--- src/rtl/pc_fetch.sv ---
// pc_fetch
//   Fetch-stage PC register and instruction-fetch controller. It sits directly
//   after the PC-select mux, holds the current fetch PC and keeps at most one
//   instruction-memory request outstanding. The 32-bit response goes into a
//   one-entry buffer that is handed to decode as {pc, inst} over valid/ready.
//   A redirect reloads the PC and squashes any in-flight or buffered fetch.
//
// Ports
//   clock, reset        system clock, asynchronous active-high reset
//   next_pc, redirect   target PC and load strobe from the PC-select mux
//   imem_req_*          request channel (valid/ready), imem_addr = fetch PC
//   imem_resp_*         response channel (valid only, no backpressure)
//   id_valid/id_ready   handshake to decode
//   id_pc, id_inst      buffered PC and instruction presented to decode
//   id_misalign         instruction-address-misaligned flag
//
// Build option
//   PC_MISALIGN_CHECK_EN: a redirect to an address with next_pc[1:0] != 0
//   skips the memory and presents a NOP flagged id_misalign=1 to decode.
//   When undefined, id_misalign is always 0 and next_pc[1:0] is cleared on
//   every PC load.
//
// state  | meaning
// S_REQ  | request presented at pc_q, waiting for imem_req_ready
// S_WAIT | one request outstanding, waiting for imem_resp_valid
// S_FULL | buffer holds an entry for decode, waiting for id_ready
module pc_fetch #(
    parameter int              PC_W     = 64,
    parameter logic [PC_W-1:0] RESET_PC = PC_W'(64'h0000_0000_8000_0000)
) (
    input  logic            clock,
    input  logic            reset,
    input  logic [PC_W-1:0] next_pc,
    input  logic            redirect,
    output logic            imem_req_valid,
    input  logic            imem_req_ready,
    output logic [PC_W-1:0] imem_addr,
    input  logic            imem_resp_valid,
    input  logic [31:0]     imem_resp_data,
    output logic            id_valid,
    input  logic            id_ready,
    output logic [PC_W-1:0] id_pc,
    output logic [31:0]     id_inst,
    output logic            id_misalign
);

    localparam logic [31:0]     NOP_INST   = 32'h0000_0013;
    localparam logic [PC_W-1:0] PC_STEP    = PC_W'(4);
    localparam logic [PC_W-1:0] ALIGN_MASK = ~PC_W'(3);

    typedef enum logic [1:0] {
        S_REQ  = 2'd0,
        S_WAIT = 2'd1,
        S_FULL = 2'd2
    } state_t;

    state_t          state_q, state_d;
    logic [PC_W-1:0] pc_q, pc_d;
    logic [PC_W-1:0] buf_pc_q, buf_pc_d;
    logic [31:0]     buf_inst_q, buf_inst_d;
    logic            buf_mis_q, buf_mis_d;
    logic            kill_q, kill_d;
    logic [PC_W-1:0] load_pc;
    logic            req_fire;

`ifdef PC_MISALIGN_CHECK_EN
    // Misaligned targets are handled by the override below, so the raw
    // target is loaded as-is.
    assign load_pc = next_pc;
    // A squashed response can still be in flight after a misaligned redirect
    // left S_WAIT; no new request goes out until it has been drained.
    assign imem_req_valid = (state_q == S_REQ) && !redirect && !kill_q;
`else
    assign load_pc = next_pc & ALIGN_MASK;
    assign imem_req_valid = (state_q == S_REQ) && !redirect;
`endif

    assign req_fire    = imem_req_valid && imem_req_ready;
    assign imem_addr   = pc_q;
    assign id_valid    = (state_q == S_FULL) && !redirect;
    assign id_pc       = buf_pc_q;
    assign id_inst     = buf_inst_q;
    assign id_misalign = buf_mis_q;

    always_comb begin
        state_d    = state_q;
        pc_d       = pc_q;
        kill_d     = kill_q;
        buf_pc_d   = buf_pc_q;
        buf_inst_d = buf_inst_q;
        buf_mis_d  = buf_mis_q;

`ifdef PC_MISALIGN_CHECK_EN
        // Drain of a squashed response outside S_WAIT.
        if (kill_q && imem_resp_valid && (state_q != S_WAIT)) begin
            kill_d = 1'b0;
        end
`endif

        case (state_q)
            S_REQ: begin
                if (redirect) begin
                    pc_d = load_pc;
                end else if (req_fire) begin
                    buf_pc_d = pc_q;
                    pc_d     = pc_q + PC_STEP;
                    state_d  = S_WAIT;
                end
            end
            S_WAIT: begin
                if (imem_resp_valid) begin
                    if (kill_q || redirect) begin
                        kill_d  = 1'b0;
                        state_d = S_REQ;
                        if (redirect) begin
                            pc_d = load_pc;
                        end
                    end else begin
                        buf_inst_d = imem_resp_data;
                        buf_mis_d  = 1'b0;
                        state_d    = S_FULL;
                    end
                end else if (redirect) begin
                    // Response still owed by memory; mark it to be dropped.
                    pc_d   = load_pc;
                    kill_d = 1'b1;
                end
            end
            S_FULL: begin
                if (redirect) begin
                    pc_d    = load_pc;
                    state_d = S_REQ;
                end else if (id_ready) begin
                    state_d = S_REQ;
                end
            end
            default: begin
                state_d = S_REQ;
            end
        endcase

`ifdef PC_MISALIGN_CHECK_EN
        if (redirect && (next_pc[1:0] != 2'b00)) begin
            state_d    = S_FULL;
            pc_d       = next_pc;
            buf_pc_d   = next_pc;
            buf_inst_d = NOP_INST;
            buf_mis_d  = 1'b1;
            // Still owed a response if one was outstanding and it does not
            // arrive this very cycle.
            kill_d     = ((state_q == S_WAIT) || kill_q) && !imem_resp_valid;
        end
`endif
    end

    always_ff @(posedge clock or posedge reset) begin
        if (reset) begin
            state_q    <= S_REQ;
            pc_q       <= RESET_PC;
            kill_q     <= 1'b0;
            buf_pc_q   <= '0;
            buf_inst_q <= NOP_INST;
            buf_mis_q  <= 1'b0;
        end else begin
            state_q    <= state_d;
            pc_q       <= pc_d;
            kill_q     <= kill_d;
            buf_pc_q   <= buf_pc_d;
            buf_inst_q <= buf_inst_d;
            buf_mis_q  <= buf_mis_d;
        end
    end

endmodule
--- config.mk ---
export PLATFORM = asap7
export DESIGN_NAME = pc_fetch
export DESIGN_NICKNAME = d
export VERILOG_FILES = /design/src/rtl/pc_fetch.sv
export SDC_FILE = /design/constraint.sdc
export NUM_CORES = 1
export LEC_CHECK = 0
export BUFFER_PORTS_ARGS = -buffer_cell BUFx2_ASAP7_75t_R
export CELL_PAD_IN_SITES_DETAIL_PLACEMENT = 1
export CELL_PAD_IN_SITES_GLOBAL_PLACEMENT = 1
export CORE_MARGIN = 1
export CORE_UTILIZATION = 43
export CORNER = TC
export CTS_BUF_LIST = BUFx8_ASAP7_75t_R
export CTS_CLUSTER_DIAMETER = 10
export DETAILED_ROUTE_END_ITERATION = 8
export PLACE_DENSITY_LB_ADDON = 0.08
export SLEW_MARGIN = 20
export SYNTH_ARGS = -nofsm -noshare
export SYNTH_HDL_FRONTEND = slang
export SYNTH_SLANG_ARGS = --single-unit
--- constraint.sdc ---
# times in ps, capacitances in fF
create_clock -name clock -period 730 [get_ports clock]
set_input_delay 0 -clock clock [delete_from_list [all_inputs] [get_ports clock]]
set_output_delay 0 -clock clock [all_outputs]
set_load 1 [all_outputs]
--- asap7_excerpts/config.mk ---
# From asap7/config.mk (excerpt)
# A value set with ?= is a default, which the design's own settings replace.
export DONT_USE_CELLS          = *x1p*_ASAP7* *xp*_ASAP7*
export DONT_USE_CELLS          += SDF* ICG*
export MIN_ROUTING_LAYER       ?= M2
export MIN_CLK_ROUTING_LAYER   ?= M4
export MAX_ROUTING_LAYER       ?= M7
--- asap7_excerpts/tech.lef ---
# From asap7/lef/asap7_tech_1x_201209.lef (excerpt)
LAYER M2
  TYPE ROUTING ;
  DIRECTION HORIZONTAL ;
  WIDTH 0.018 ;
  PITCH 0.045 0.036 ;
END M2
LAYER M3
  TYPE ROUTING ;
  DIRECTION VERTICAL ;
  PITCH 0.036 ;
  WIDTH 0.018 ;
END M3
LAYER M4
  TYPE ROUTING ;
  DIRECTION HORIZONTAL ;
  PITCH 0.048 ;
  WIDTH 0.024 ;
END M4
LAYER M5
  TYPE ROUTING ;
  DIRECTION VERTICAL ;
  PITCH 0.048 ;
  WIDTH 0.024 ;
END M5
LAYER M6
  TYPE ROUTING ;
  DIRECTION HORIZONTAL ;
  PITCH 0.064 ;
  WIDTH 0.032 ;
END M6
LAYER M7
  TYPE ROUTING ;
  DIRECTION VERTICAL ;
  PITCH 0.064 ;
  WIDTH 0.032 ;
  TYPE ROUTING ;
  DIRECTION VERTICAL ;
END M7
# From asap7/lef/asap7sc7p5t_28_R_1x_220121a.lef (excerpt)
SITE asap7sc7p5t
  CLASS CORE ;
  SIZE 0.054 BY 0.270 ;
END asap7sc7p5t
--- asap7_excerpts/setRC.tcl ---
# From asap7/setRC.tcl (excerpt)
# Resistance in kohm and capacitance in fF, per um of wire. Final timing uses extracted values instead.
set_layer_rc -layer M2 -resistance 4.62311E-02 -capacitance 1.84542E-01
set_layer_rc -layer M3 -resistance 3.63251E-02 -capacitance 1.53955E-01
set_layer_rc -layer M4 -resistance 2.03083E-02 -capacitance 1.89434E-01
set_layer_rc -layer M5 -resistance 1.93005E-02 -capacitance 1.71593E-01
set_layer_rc -layer M6 -resistance 1.18619E-02 -capacitance 1.76146E-01
set_layer_rc -layer M7 -resistance 1.25311E-02 -capacitance 1.47030E-01
set_wire_rc -signal -resistance 3.23151E-02 -capacitance 1.73323E-01
set_wire_rc -clock -resistance 5.13971E-02 -capacitance 1.44549E-01
--- asap7_excerpts/cells.lib ---
/* Parts of the Liberty data used for synthesis and timing (excerpt, values as in the source). It
   holds, for a selection of cell families, the type with the most total area after synthesis of run
   1. Some cells of the worst setup path after layout of run 1 are included. Some of that path's
   arcs have their delay table, in full. Where several tables fit an arc's edges, the slowest sets
   its delay; tables that set no delay on this path are left out. The other tables are samples, cut
   to their first index points. Units and nominal conditions, the same in each file, are given once.
   Other cells, attributes and tables are omitted. */
/* asap7/lib/NLDM/asap7sc7p5t_AO_RVT_TT_nldm_211120.lib.gz */
library (asap7sc7p5t_AO_RVT_TT_nldm_211120) {
  delay_model : table_lookup;
  capacitive_load_unit (1,ff);
  leakage_power_unit : "1pW";
  time_unit : "1ps";
  voltage_unit : "1V";
  input_threshold_pct_fall : 50;
  input_threshold_pct_rise : 50;
  nom_temperature : 25;
  nom_voltage : 0.7;
  output_threshold_pct_fall : 50;
  output_threshold_pct_rise : 50;
  slew_lower_threshold_pct_fall : 10;
  slew_lower_threshold_pct_rise : 10;
  slew_upper_threshold_pct_fall : 90;
  slew_upper_threshold_pct_rise : 90;
  operating_conditions (PVT_0P7V_25C) {
    process : 1;
    temperature : 25;
    voltage : 0.7;
  }
  cell (AO21x1_ASAP7_75t_R) {
    area : 0.08748;
    leakage_power () {
      value : 121.333;
    }
    pin (Y) {
      direction : output;
      function : "(A1 * A2) + (B)";
    }
    pin (A1) {
      direction : input;
      capacitance : 0.556025;
    }
    pin (A2) {
      direction : input;
      capacitance : 0.57002;
    }
    pin (B) {
      direction : input;
      capacitance : 0.570737;
    }
  }
}
/* asap7/lib/NLDM/asap7sc7p5t_INVBUF_RVT_TT_nldm_220122.lib.gz */
library (asap7sc7p5t_INVBUF_RVT_TT_nldm_211120) {
  cell (BUFx2_ASAP7_75t_R) {
    area : 0.0729;
    leakage_power () {
      value : 136.426;
    }
    pin (Y) {
      direction : output;
      function : "A";
    }
    pin (A) {
      direction : input;
      capacitance : 0.534279;
    }
  }
  cell (INVx1_ASAP7_75t_R) {
    area : 0.04374;
    leakage_power () {
      value : 51.1588;
    }
    pin (Y) {
      direction : output;
      function : "!A";
    }
    pin (A) {
      direction : input;
      capacitance : 0.619928;
    }
  }
}
/* asap7/lib/NLDM/asap7sc7p5t_OA_RVT_TT_nldm_211120.lib.gz */
library (asap7sc7p5t_OA_RVT_TT_nldm_211120) {
  lu_table_template (delay_template_7x7_x1) {
    variable_1 : input_net_transition;
    variable_2 : total_output_net_capacitance;
  }
  power_lut_template (power_template_7x7_x1) {
    variable_1 : input_transition_time;
    variable_2 : total_output_net_capacitance;
  }
  cell (OA211x2_ASAP7_75t_R) {
    area : 0.11664;
    pin (Y) {
      direction : output;
      function : "(A1 * B * C) + (A2 * B * C)";
      timing () {
        related_pin : "C";
        timing_sense : positive_unate;
        timing_type : combinational;
        when : "(A1 * A2 * B)";
        cell_fall (delay_template_7x7_x1) {
          index_1 ("5, 10, 20, 40, 80, 160, 320");
          index_2 ("1.44, 2.88, 5.76, 11.52, 23.04, 46.08, 92.16");
          values ( \
            "37.0058, 41.0607, 47.5157, 58.1901, 77.7215, 115.512, 190.652", \
            "38.6479, 42.7264, 49.1665, 59.8445, 79.4002, 117.215, 192.336", \
            "42.104, 46.1781, 52.5883, 63.3702, 82.926, 120.724, 195.861", \
            "49.774, 53.8421, 60.2916, 71.0875, 90.6308, 128.458, 203.58", \
            "64.0913, 68.2256, 74.6866, 85.4773, 104.973, 142.811, 217.838", \
            "86.499, 91.0953, 98.195, 109.334, 129.061, 166.855, 241.953", \
            "118.42, 123.889, 131.769, 143.737, 163.894, 201.632, 276.585" \
          );
        }
      }
    }
    pin (A1) {
      direction : input;
      capacitance : 0.488092;
    }
    pin (A2) {
      direction : input;
      capacitance : 0.516908;
    }
    pin (B) {
      direction : input;
      capacitance : 0.393812;
    }
    pin (C) {
      direction : input;
      capacitance : 0.404454;
    }
  }
  cell (OA21x2_ASAP7_75t_R) {
    area : 0.10206;
    leakage_power () {
      value : 177.822;
    }
    pin (Y) {
      direction : output;
      function : "(A1 * B) + (A2 * B)";
      internal_power () {
        related_pin : "B";
        when : "(!A1 * A2)";
        rise_power (power_template_7x7_x1) {
          index_1 ("5, 10");
          index_2 ("1.44, 2.88");
          values ( \
            "0.171632, 0.179926", \
            "0.167973, 0.176017" \
          );
        }
      }
    }
    pin (A1) {
      direction : input;
      capacitance : 0.554684;
    }
    pin (A2) {
      direction : input;
      capacitance : 0.584891;
    }
    pin (B) {
      direction : input;
      capacitance : 0.572654;
    }
  }
}
/* asap7/lib/NLDM/asap7sc7p5t_SEQ_RVT_TT_nldm_220123.lib */
library (asap7sc7p5t_SEQ_RVT_TT_nldm_220123) {
  lu_table_template (delay_template_7x7) {
    variable_1 : input_net_transition;
    variable_2 : total_output_net_capacitance;
  }
  power_lut_template (passive_power_template_7x1) {
    variable_1 : input_transition_time;
  }
  cell (DFFASRHQNx1_ASAP7_75t_R) {
    area : 0.37908;
    leakage_power () {
      value : 288.555;
    }
    pin (QN) {
      direction : output;
      function : "IQN";
      timing () {
        related_pin : "CLK";
        timing_sense : non_unate;
        timing_type : rising_edge;
        cell_fall (delay_template_7x7) {
          index_1 ("5, 10, 20, 40, 80, 160, 320");
          index_2 ("0.72, 1.44, 2.88, 5.76, 11.52, 23.04, 46.08");
          values ( \
            "52.3163, 58.133, 67.2161, 80.6453, 102.26, 141.037, 216.121", \
            "54.0278, 59.8579, 68.9454, 82.3745, 103.994, 142.767, 217.848", \
            "57.3852, 63.2169, 72.3062, 85.7377, 107.359, 146.133, 221.215", \
            "63.0432, 68.8819, 77.9739, 91.4094, 113.046, 151.79, 226.828", \
            "71.2421, 77.1001, 86.1947, 99.6339, 121.274, 160.028, 235.072", \
            "82.509, 88.3227, 97.4044, 110.844, 132.466, 171.227, 246.26", \
            "97.6352, 103.419, 112.47, 125.896, 147.549, 186.348, 261.403" \
          );
        }
      }
    }
    pin (CLK) {
      direction : input;
      capacitance : 0.462899;
      internal_power () {
        when : "(!D * !RESETN * !SETN * !QN)";
        rise_power (passive_power_template_7x1) {
          index_1 ("5, 10");
          values ( \
            "0.267014, 0.264108" \
          );
        }
      }
    }
    pin (D) {
      direction : input;
      capacitance : 0.561679;
    }
    pin (RESETN) {
      direction : input;
      capacitance : 0.73979;
    }
    pin (SETN) {
      direction : input;
      capacitance : 1.07945;
    }
    ff (IQN,IQNN) {
      clear : "!SETN";
      clocked_on : "CLK";
      next_state : "!D";
      preset : "!RESETN";
    }
  }
}
/* asap7/lib/NLDM/asap7sc7p5t_SIMPLE_RVT_TT_nldm_211120.lib.gz */
library (asap7sc7p5t_SIMPLE_RVT_TT_nldm_211120) {
  lu_table_template (delay_template_7x7_x1) {
    variable_1 : input_net_transition;
    variable_2 : total_output_net_capacitance;
  }
  cell (OR2x2_ASAP7_75t_R) {
    area : 0.08748;
    pin (Y) {
      direction : output;
      function : "(A) + (B)";
      timing () {
        related_pin : "B";
        timing_sense : positive_unate;
        timing_type : combinational;
        cell_fall (delay_template_7x7_x1) {
          index_1 ("5, 10, 20, 40, 80, 160, 320");
          index_2 ("1.44, 2.88, 5.76, 11.52, 23.04, 46.08, 92.16");
          values ( \
            "22.7402, 26.1801, 31.8515, 41.8772, 60.9155, 98.477, 173.418", \
            "24.0987, 27.5225, 33.2169, 43.2571, 62.3079, 99.8879, 174.817", \
            "27.3217, 30.7461, 36.4453, 46.491, 65.5452, 103.114, 178.033", \
            "33.2661, 36.7419, 42.4701, 52.54, 71.5134, 109.112, 184.046", \
            "41.655, 45.286, 51.1951, 61.4608, 80.6826, 118.15, 193.069", \
            "53.1033, 57.0376, 63.2255, 73.6393, 92.5639, 130.781, 205.428", \
            "68.0405, 72.4828, 79.3239, 90.0236, 109.318, 146.76, 221.716" \
          );
        }
      }
    }
    pin (A) {
      direction : input;
      capacitance : 0.506717;
    }
    pin (B) {
      direction : input;
      capacitance : 0.520764;
    }
  }
}
## Word level (Yosys, flattened, before mapping)

Cells that the tools add are included.

- $add $sub $neg: 1
- Reduce and logical (&&, ||, !) cells: 13
- Equality and inequality tests: 9
- Bitwise operators: 2
- Mux-type cells: 16

Operators with widths:

| operator | count |
|---|---|
| $mux W64 | 5 |
| $pmux W64 S3 | 1 |
| $add A64 B3 Y64 const B | 1 |
| $mux W2 | 6 |
| $reduce_and A3 Y1 | 4 |
| $ne A3 B3 Y1 const B | 3 |
| $ne A2 B2 Y1 const B | 3 |
| $pmux W2 S3 | 1 |
| $reduce_and A4 Y1 | 1 |
| $logic_and A1 B1 Y1 | 3 |
| $mux W1 | 3 |
| $reduce_bool A3 Y1 | 1 |
| $eq A2 B1 Y1 const B | 1 |
| $eq A2 B2 Y1 const B | 1 |
| $logic_not A2 Y1 | 1 |
| $ne A2 B1 Y1 const B | 1 |
| $not A1 Y1 | 2 |
| $reduce_bool A2 Y1 | 1 |
| $logic_not A1 Y1 | 1 |
| $logic_or A1 B1 Y1 | 1 |

- Input port bits: 102
- Word-level logic and storage cells: 46
- Output and inout port bits: 163
- Bits in registers: 163

## Logic depth before layout (Yosys ltp)

Gate-level depths: netlist of run 1.

- Depth after elaboration: 6
- Gate-level depth with buffers: 9
- Depth with buffers taken out: 6

## Worst setup path before layout of run 1

Ideal clock, no wire load.

- Kind: register -> register
- Start: reg pc_q[38], in the netlist imem_addr[38]
- End: reg pc_q[61], in the netlist imem_addr[61]
- Library setup time: 8.5 ps
- Cell stages (with the launch flop): 10
- Data arrival time: 386.7 ps
- Path buffers: 3
- Period minus slack after synthesis: 395.2 ps
- Required time: 721.5 ps
- Setup slack: 334.8 ps
- Path through: DFFASRHQNx1 > BUFx6f > OR5x1 > OR4x2 > OR5x1 > BUFx3 > OR4x1 > BUFx6f > OA22x2 > OA211x2

- Cells in the longest elaborated chain, start to end: 4

RTL lines:

| item | RTL line | RTL |
|---|---|---|
| start: declaration | 58 | `logic [PC_W-1:0] pc_q, pc_d;` |
| start signal: assignment | 166 | `pc_q <= pc_d;` |
| $add A64 B3 Y64 | 106 | `pc_d = pc_q + PC_STEP;` |
| $mux W64 | 104 | `end else if (req_fire) begin` |
| $mux W64 | 102 | `if (redirect) begin` |
| $pmux W64 S3 | 100 | `case (state_q)` |

Every way passes these cells. The select of a mux whose other input is x is not followed.
A chain may end at the register's enable or synchronous reset.

## Worst setup path after layout of run 1

- Start: reg pc_q[6], in the netlist imem_addr[6]
- End: reg pc_q[46], in the netlist imem_addr[46]

The elaborated chain is that of the path after synthesis.

## The excerpt's cells in the synthesized netlist of run 1

Instances and area:

| cell type | count | total area (um^2) |
|---|---|---|
| DFFASRHQNx1 | 159 | 60.274 |
| OA21x2 | 120 | 12.247 |
| AO21x1 | 104 | 9.098 |
| INVx1 | 167 | 7.305 |
| BUFx2 | 69 | 5.030 |
| OA211x2 | 17 | 1.983 |
| OR2x2 | 22 | 1.925 |
| other types (26) | 250 | 27.571 |
| total | 908 | 125.432 |

## Slew, load and delay along the final worst setup path of run 1

Extracted parasitics: loads include the wires, and delays are computed at the effective capacitance, not at the whole load.

- Kind: register -> register
- Clock arrival at the launching flip-flop: 63.9 ps

Arc by arc:

| cell type | arc | edges | wire delay to the input (ps) | input slew (ps) | load capacitance (fF) | arc delay (ps) |
|---|---|---|---|---|---|---|
| DFFASRHQNx1 | CLK->QN | rise->fall | 0.0 | 17.4 | 3.77 | 75.5 |
| OR5x1 | E->Y | fall->fall | 0.1 | 45.1 | 4.55 | 70.5 |
| OR4x1 | C->Y | fall->fall | 1.0 | 45.8 | 8.63 | 73.9 |
| OR4x1 | C->Y | fall->fall | 3.5 | 72.0 | 11.16 | 85.9 |
| OR2x2 | B->Y | fall->fall | 2.3 | 90.7 | 11.74 | 62.2 |
| OR4x1 | D->Y | fall->fall | 1.2 | 50.0 | 0.49 | 42.9 |
| OA211x2 | C->Y | fall->fall | 0.0 | 12.6 | 0.61 | 37.2 |
| BUFx2 | A->Y | fall->fall | 0.0 | 12.6 | 0.65 | 19.4 |

- Data arrival time: 539.6 ps
- Required time: 788.5 ps
- Setup slack: 249.0 ps

==> flow_metrics.tcl, run 1 <==
set metrics [dict create \
    outcome "completed" \
    synth_top_cell_by_area "DFFASRHQNx1" \
    drtPass1Iterations 4 \
    clockBufferDepth 2 \
    seqCellArea_um2 60.3 \
    holdWs_ps 0.329 \
    die_x_um 19.1 \
    hold_viol_final 0 \
    clk_pin_slew_ps 18 \
    final_cell_mix "BUFx2, INVx1, DFFASRHQNx1, TIEHIx1, OA21x2" \
    post-place-ws_ps 277 \
    maxSlewViolCount 0 \
    finalSetupTns_ps 0 \
    cp-start-kind "register" \
    overflow 0 \
    total_power_mw 1.36 \
    drt-total-wl_um 3550 \
    drive_gt1_frac 0.477 \
    ys_async_sr_fraction 1.00 \
    p_leak_nw 124 \
    ys_seq_area_frac 0.481 \
    nets 1654 \
    drtAntennaViolNets 0 \
    critical_path_class "register to register" \
    wire_per_inst_um 2.10 \
    final_cell_area_um2 176 \
    start_util 0.441 \
    yosys.area_share.simple 0.123 \
    drc_errors 0 \
    multi_input_area_um2 52.4 \
    cp.required_ps 789 \
    final_util 0.617 \
    path_cells "OR5x1, OR4x1, OR4x1, OR2x2, OR4x1, OA211x2, BUFx2" \
    hpwl_um 2160 \
    wl_m3_um 1840 \
    port_buffers 257 \
    synthFlopType "DFFASRHQNx1" \
    min_period_ps 481 \
    track_usage 0.118 \
    drt_iter0_drc 252 \
    vias 11400 \
    clock_latency_ps 66 \
    cts_root_buf "BUFx8" \
    layout_commonest_cell "BUFx2" \
    r2r-end "imem_addr[46]$_DFFE_PP0P_" \
    worst_slack_ps 249 \
    cts-buffers-inserted 17 \
    ios 265 \
    m4_length_um 309 \
    vdd_drop_max_mv 2.73 \
    grt_max_degree 160 \
    rsz0062_at_grt "false" \
    maxCapViolations 0 \
    tritoncts "built" \
    antenna_cells 0 \
    dieArea_um2 364 \
    h-tree-depth 4 \
    netlist_area_um2 125 \
    yosys-top-cells-area "DFFASRHQNx1, OA21x2, AO21x1, INVx1, BUFx2" \
    powerDensity_mw_per_mm2 7760 \
    row_count 62 \
    crit_top_cell "OR4x1" \
    grt_pass1_vias 11200 \
    hold_depth 5 \
    worst_pin_slew_ps 258 \
    clock-sinks 159 \
    placed_area_um2 150 \
    slew_headroom 0.194 \
    period_share 0.659 \
    routed_via_density 6.72 \
    yosys.area_share.adder 0 \
    nFillCells 2288 \
    gp_congestion 0.533 \
    syn_inst 908 \
    fmax_ghz 2.08 \
    grt_first_pass_wirelength_um 5590 \
    dp.cells 1386 \
    hold_class "input pin to register" \
    critPathCaptureType "register" \
    wl_m2_um 1240 \
    synth.distinct_cells 33 \
    synthXorXnorAreaFrac 0.00256 \
    timing.critical_path.buf_inv 1 \
    synth_top_area_frac 0.481 \
    synth_compound_area_frac 0.291 \
    synth-warning-count 1 \
    hp-start "imem_req_ready" \
    reg2regPathDepth 7 \
    r2r-start "imem_addr[6]$_DFFE_PP0P_" \
    ys_ff_latch 159 \
    area_growth_pct 40.1 \
    avgSynthCellArea_um2 0.138 \
    finalSetupViolations 0 \
    core-area_um2 285 \
    cpMaxStageDelayCell "OR4x1" \
    skew_ps 5.54 \
    cp_slowest_stage_delay_ps 86 \
    cp_max_fo 13 \
    synth_comb_area_leader "compound AO/OA/AOI/OAI gates" \
    r2r_slack_ps 249 \
    fin_cells 1689 \
    crit_arrival_ps 540 \
    critPathTopFamily "simple AND/OR/NAND/NOR gates" \
    die_y_um 19.1 \
    min_to "imem_addr[50]$_DFFE_PP0P_" \
    path_depth 7 \
]
[how the worst max path moves through the flow]
stage	from	to	slack, ps
after floorplan	reset	id_inst[0]$_DFFE_PP1P_	120
after global placement	imem_addr[6]$_DFFE_PP0P_	imem_addr[46]$_DFFE_PP0P_	277
after detailed placement	imem_addr[6]$_DFFE_PP0P_	imem_addr[46]$_DFFE_PP0P_	277
after CTS	imem_addr[6]$_DFFE_PP0P_	imem_addr[46]$_DFFE_PP0P_	256
after global routing	imem_addr[6]$_DFFE_PP0P_	imem_addr[46]$_DFFE_PP0P_	241
final	imem_addr[6]$_DFFE_PP0P_	imem_addr[46]$_DFFE_PP0P_	249
[what timing repair did]
| action | in CTS | in global routing |
|---|---|---|
| gates resized for setup | 0 | 0 |
| hold buffers | 266 | 1 |
| setup buffers | 0 | 0 |
| endpoints found under the hold margin | 179 | 1 |
[flip-flops by register name (all words and copies together), names as in the netlist]
name	cells
id_inst	32
id_pc	62
state_q	2
kill_q	1
imem_addr	62
[worst register-to-register path: cells and delay by family (launching register included)]
kind	cells	stage delay, ps
AND/OR/NAND/NOR	5	343
flip-flops	1	75
AO/OA/AOI/OAI	1	37
buffers and inverters	1	19
[cell usage after synthesis, types with 6 or more instances]
cell,count
OR3x1,46
BUFx2,69
OR5x1,11
NOR2x1,6
OAI21x1,25
OAI22x1,24
AO21x1,104
OA21x2,120
AOI22x1,22
INVx1,167
AND3x1,10
OR4x1,24
AND2x2,9
OR2x2,22
DFFASRHQNx1,159
OA211x2,17
AOI21x1,10
NAND2x1,37
[layout make-up]
class	count	area share
clock inverter	11	0.00572
inverter	167	0.0418
tap	124	0.0206
sequential	159	0.343
multi-input combinational	508	0.298
timing repair buffer	535	0.229
clock buffer	21	0.0209
tie	164	0.0408
[power by group]
group	leakage, nW	switching (mW)	internal (mW)
Combinational	88.1	0.297	0.351
Sequential	30.0	0.0874	0.419
Clock	6.22	0.104	0.105
[metal layers]
| metal | track usage | vias to the layer above |
|---|---|---|
| M7 | 0 | - |
| M6 | 0 | 0 |
| M5 | 0.0338 | 2 |
| M4 | 0.0335 | 182 |
| M3 | 0.258 | 677 |
| M2 | 0.250 | 6305 |
| M1 | - | 4186 |
[cell families (layout without fill, tap and decap cells)]
family | after synthesis | after routing
AO/OA/AOI/OAI | 338 | 338
XOR/XNOR | 2 | 2
buffers and inverters | 239 | 734
flip-flops | 159 | 159
other | 2 | 164
AND/OR/NAND/NOR | 168 | 168
Note: power is estimated with default switching activity, not from simulation.
==> run 2: changes to the inputs <==
--- a/config.mk
+++ b/config.mk
@@ -5,11 +5,12 @@
 export SDC_FILE = /design/constraint.sdc
 export NUM_CORES = 1
 export LEC_CHECK = 0
+export ABC_AREA = 1
 export BUFFER_PORTS_ARGS = -buffer_cell BUFx2_ASAP7_75t_R
 export CELL_PAD_IN_SITES_DETAIL_PLACEMENT = 1
 export CELL_PAD_IN_SITES_GLOBAL_PLACEMENT = 1
 export CORE_MARGIN = 1
-export CORE_UTILIZATION = 43
+export CORE_UTILIZATION = 44
 export CORNER = TC
 export CTS_BUF_LIST = BUFx8_ASAP7_75t_R
 export CTS_CLUSTER_DIAMETER = 10
==> constraint.sdc (replaced) <==
# times in ps, capacitances in fF
create_clock -name clock -period 450 [get_ports clock]
set_input_delay 0 -clock clock [delete_from_list [all_inputs] [get_ports clock]]
set_output_delay 0 -clock clock [all_outputs]
set_load 1 [all_outputs]
==> flow_metrics.tcl, run 2 <==
set metrics [dict create \
    hold_viol_final 0 \
    drive_gt1_frac 0.350 \
    final_cell_mix "BUFx2, NOR2x1, INVx1, NAND2x1" \
    clk_pin_slew_ps 21 \
    crit_top_cell "OAI21x1" \
    synthXorXnorAreaFrac 0 \
    min_period_ps 358 \
    wire_per_inst_um 2.21 \
    synth_most_common_cell "NOR2x1" \
    ys_seq_area_frac 0.402 \
    critical_path_class "register to register" \
    crit_arrival_ps 404 \
    fmax_ghz 2.80 \
    cp_slowest_stage_delay_ps 80 \
    cp_max_fo 62 \
    dp.cells 1698 \
    synth_comb_area_leader "simple AND/OR/NAND/NOR gates" \
    overflow 0 \
    total_power_mw 1.82 \
    gp_congestion 0.622 \
    ios 265 \
    rsz0062_at_grt "false" \
    drtPass1Iterations 4 \
    grt_max_degree 125 \
    tritoncts "built" \
    yosys-top-cells-area "DFFASRHQNx1, NOR2x1, NAND2x1, OAI21x1, AO21x1" \
    antenna_cells 0 \
    synth.distinct_cells 27 \
    cts-buffers-inserted 17 \
    hpwl_um 3010 \
    layout_commonest_cell "BUFx2" \
    clockBufferDepth 2 \
    vdd_drop_max_mv 2.67 \
    grt_first_pass_wirelength_um 6750 \
    cts_resized 0 \
    drtAntennaViolNets 0 \
    drt_iter0_drc 233 \
    synthFlopType "DFFASRHQNx1" \
    nets 1962 \
    start_util 0.443 \
    h-tree-depth 4 \
    yosys.area_share.adder 0 \
    synth_top_cell_by_area "DFFASRHQNx1" \
    worst_pin_slew_ps 229 \
    vias 12900 \
    port_buffers 257 \
    hold_class "input pin to register" \
    dieArea_um2 418 \
    slew_headroom 0.285 \
    path_cells "AND3x1, NAND2x2, AOI21x1, BUFx6f, OAI21x1, BUFx2, OAI21x1" \
    final_cell_area_um2 200 \
    skew_ps 6.15 \
    core-area_um2 338 \
    cp.required_ps 496 \
    placed_area_um2 175 \
    synth-warning-count 1 \
    row_count 68 \
    finalSetupViolations 0 \
    avgSynthCellArea_um2 0.123 \
    drc_errors 0 \
    netlist_area_um2 150 \
    nFillCells 2799 \
    finalSetupTns_ps 0 \
    track_usage 0.130 \
    die_y_um 20.5 \
    clock-sinks 159 \
    cpMaxStageDelayCell "DFFASRHQNx1" \
    synthTopCellsByCount "NOR2x1, INVx1, NAND2x1, DFFASRHQNx1, AO21x1" \
    cp-start-kind "register" \
    fin_cells 2009 \
    powerDensity_mw_per_mm2 9120 \
    syn_inst 1215 \
    cts_root_buf "BUFx8" \
    p_leak_nw 131 \
    final_util 0.591 \
    critPathCaptureType "register" \
    clock_latency_ps 68 \
    ys_async_sr_fraction 1.00 \
    maxSlewViolCount 0 \
    drt-total-wl_um 4430 \
    routed_via_density 6.44 \
    die_x_um 20.5 \
    ys_ff_latch 159 \
    post-cts-setup-buffers 0 \
    area_growth_pct 33.3 \
    maxCapViolations 0 \
    outcome "completed" \
    synth_compound_area_frac 0.216 \
    yosys.area_share.simple 0.284 \
    period_share 0.794 \
    synth_top_area_frac 0.402 \
    grt_pass1_vias 12700 \
]
## run 2: changes by cell type in the layout (fill, tap and decap cells not counted), sizes merged, moves of 27 or more
cell   delta
AND2     +27
INV      +28
NAND2   +136
NOR2    +233
OA21     -91
OAI21    +85
OR3      -43
## run 2: routing by layer
metal  GRT usage  up-vias  wire [um]
M1             -     4855          -
M2         0.300     7234       1720
M3         0.270      718       2180
M4        0.0345      139        397
M5        0.0280        0        137
M6             0        0          0
M7             0        -          0
## run 2: worst paths after layout
path / depth (start not counted) / startpoint / slack [ps] / to
worst max-delay path: 7 / state_q[0]$_DFFE_PP0P_ / 92 / imem_addr[48]$_DFFE_PP0P_
worst min-delay path: 6 / next_pc[39] / 5 / imem_addr[39]$_DFFE_PP0P_
worst max register to register: 7 / state_q[0]$_DFFE_PP0P_ / 92 / imem_addr[48]$_DFFE_PP0P_
worst min register to register: 2 / id_pc[38]$_DFFE_PP0P_ / 69 / id_pc[38]$_DFFE_PP0P_
max in group asynchronous: 6 / reset / 306 / imem_addr[12]$_DFFE_PP0P_
min in group asynchronous: 5 / reset / 12 / id_pc[54]$_DFFE_PP0P_
## run 2: final cells by class
class / instances / area, um2 / area share
clock buffers: 18 / 3.15 / 0.0158
repair buffers: 545 / 40.2 / 0.201
tie cells: 164 / 7.17 / 0.0359
inverters: 193 / 8.59 / 0.0430
well taps: 136 / 3.97 / 0.0198
clock inverters: 14 / 1.56 / 0.00781
flip-flops and latches: 159 / 60.3 / 0.302
multi-input cells: 780 / 74.9 / 0.375
## run 2: stage by stage
step                      setup slack [ps]  hold WS, ps
after floorplan                        144         6.30
after global placement                 102         24.8
after detailed placement              98.2         24.9
after CTS                             99.7       0.0123
after global routing                  81.0         1.16
final                                 92.5         4.85
## run 2: cells by family (layout without fill, tap and decap cells)
group | Yosys count | count (layout)
AO/OA/AOI/OAI | 307 | 307
buffers and inverters | 274 | 770
flip-flops | 159 | 159
other | 2 | 164
AND/OR/NAND/NOR | 473 | 473
## run 2: power breakdown
part           total [mW]  switching (mW)  internal, mW
Sequential          0.714           0.143         0.571
Clock               0.329           0.176         0.153
Combinational       0.780           0.395         0.385
Total                1.82           0.714          1.11
## run 2: critical path, delay by kind of cell, from the launching register on
kind	cells	cell delay, ps
AOI/OAI and AO/OA	3	70
buffers and inverters	2	82
DFF	1	80
and+or+nand+nor	2	57
## run 2: what timing repair did
action | 4_1_cts | 5_1_grt
hold buffers | 278 | 1
endpoints found under the setup margin | 0 | 0
hold endpoints to repair | 177 | 1
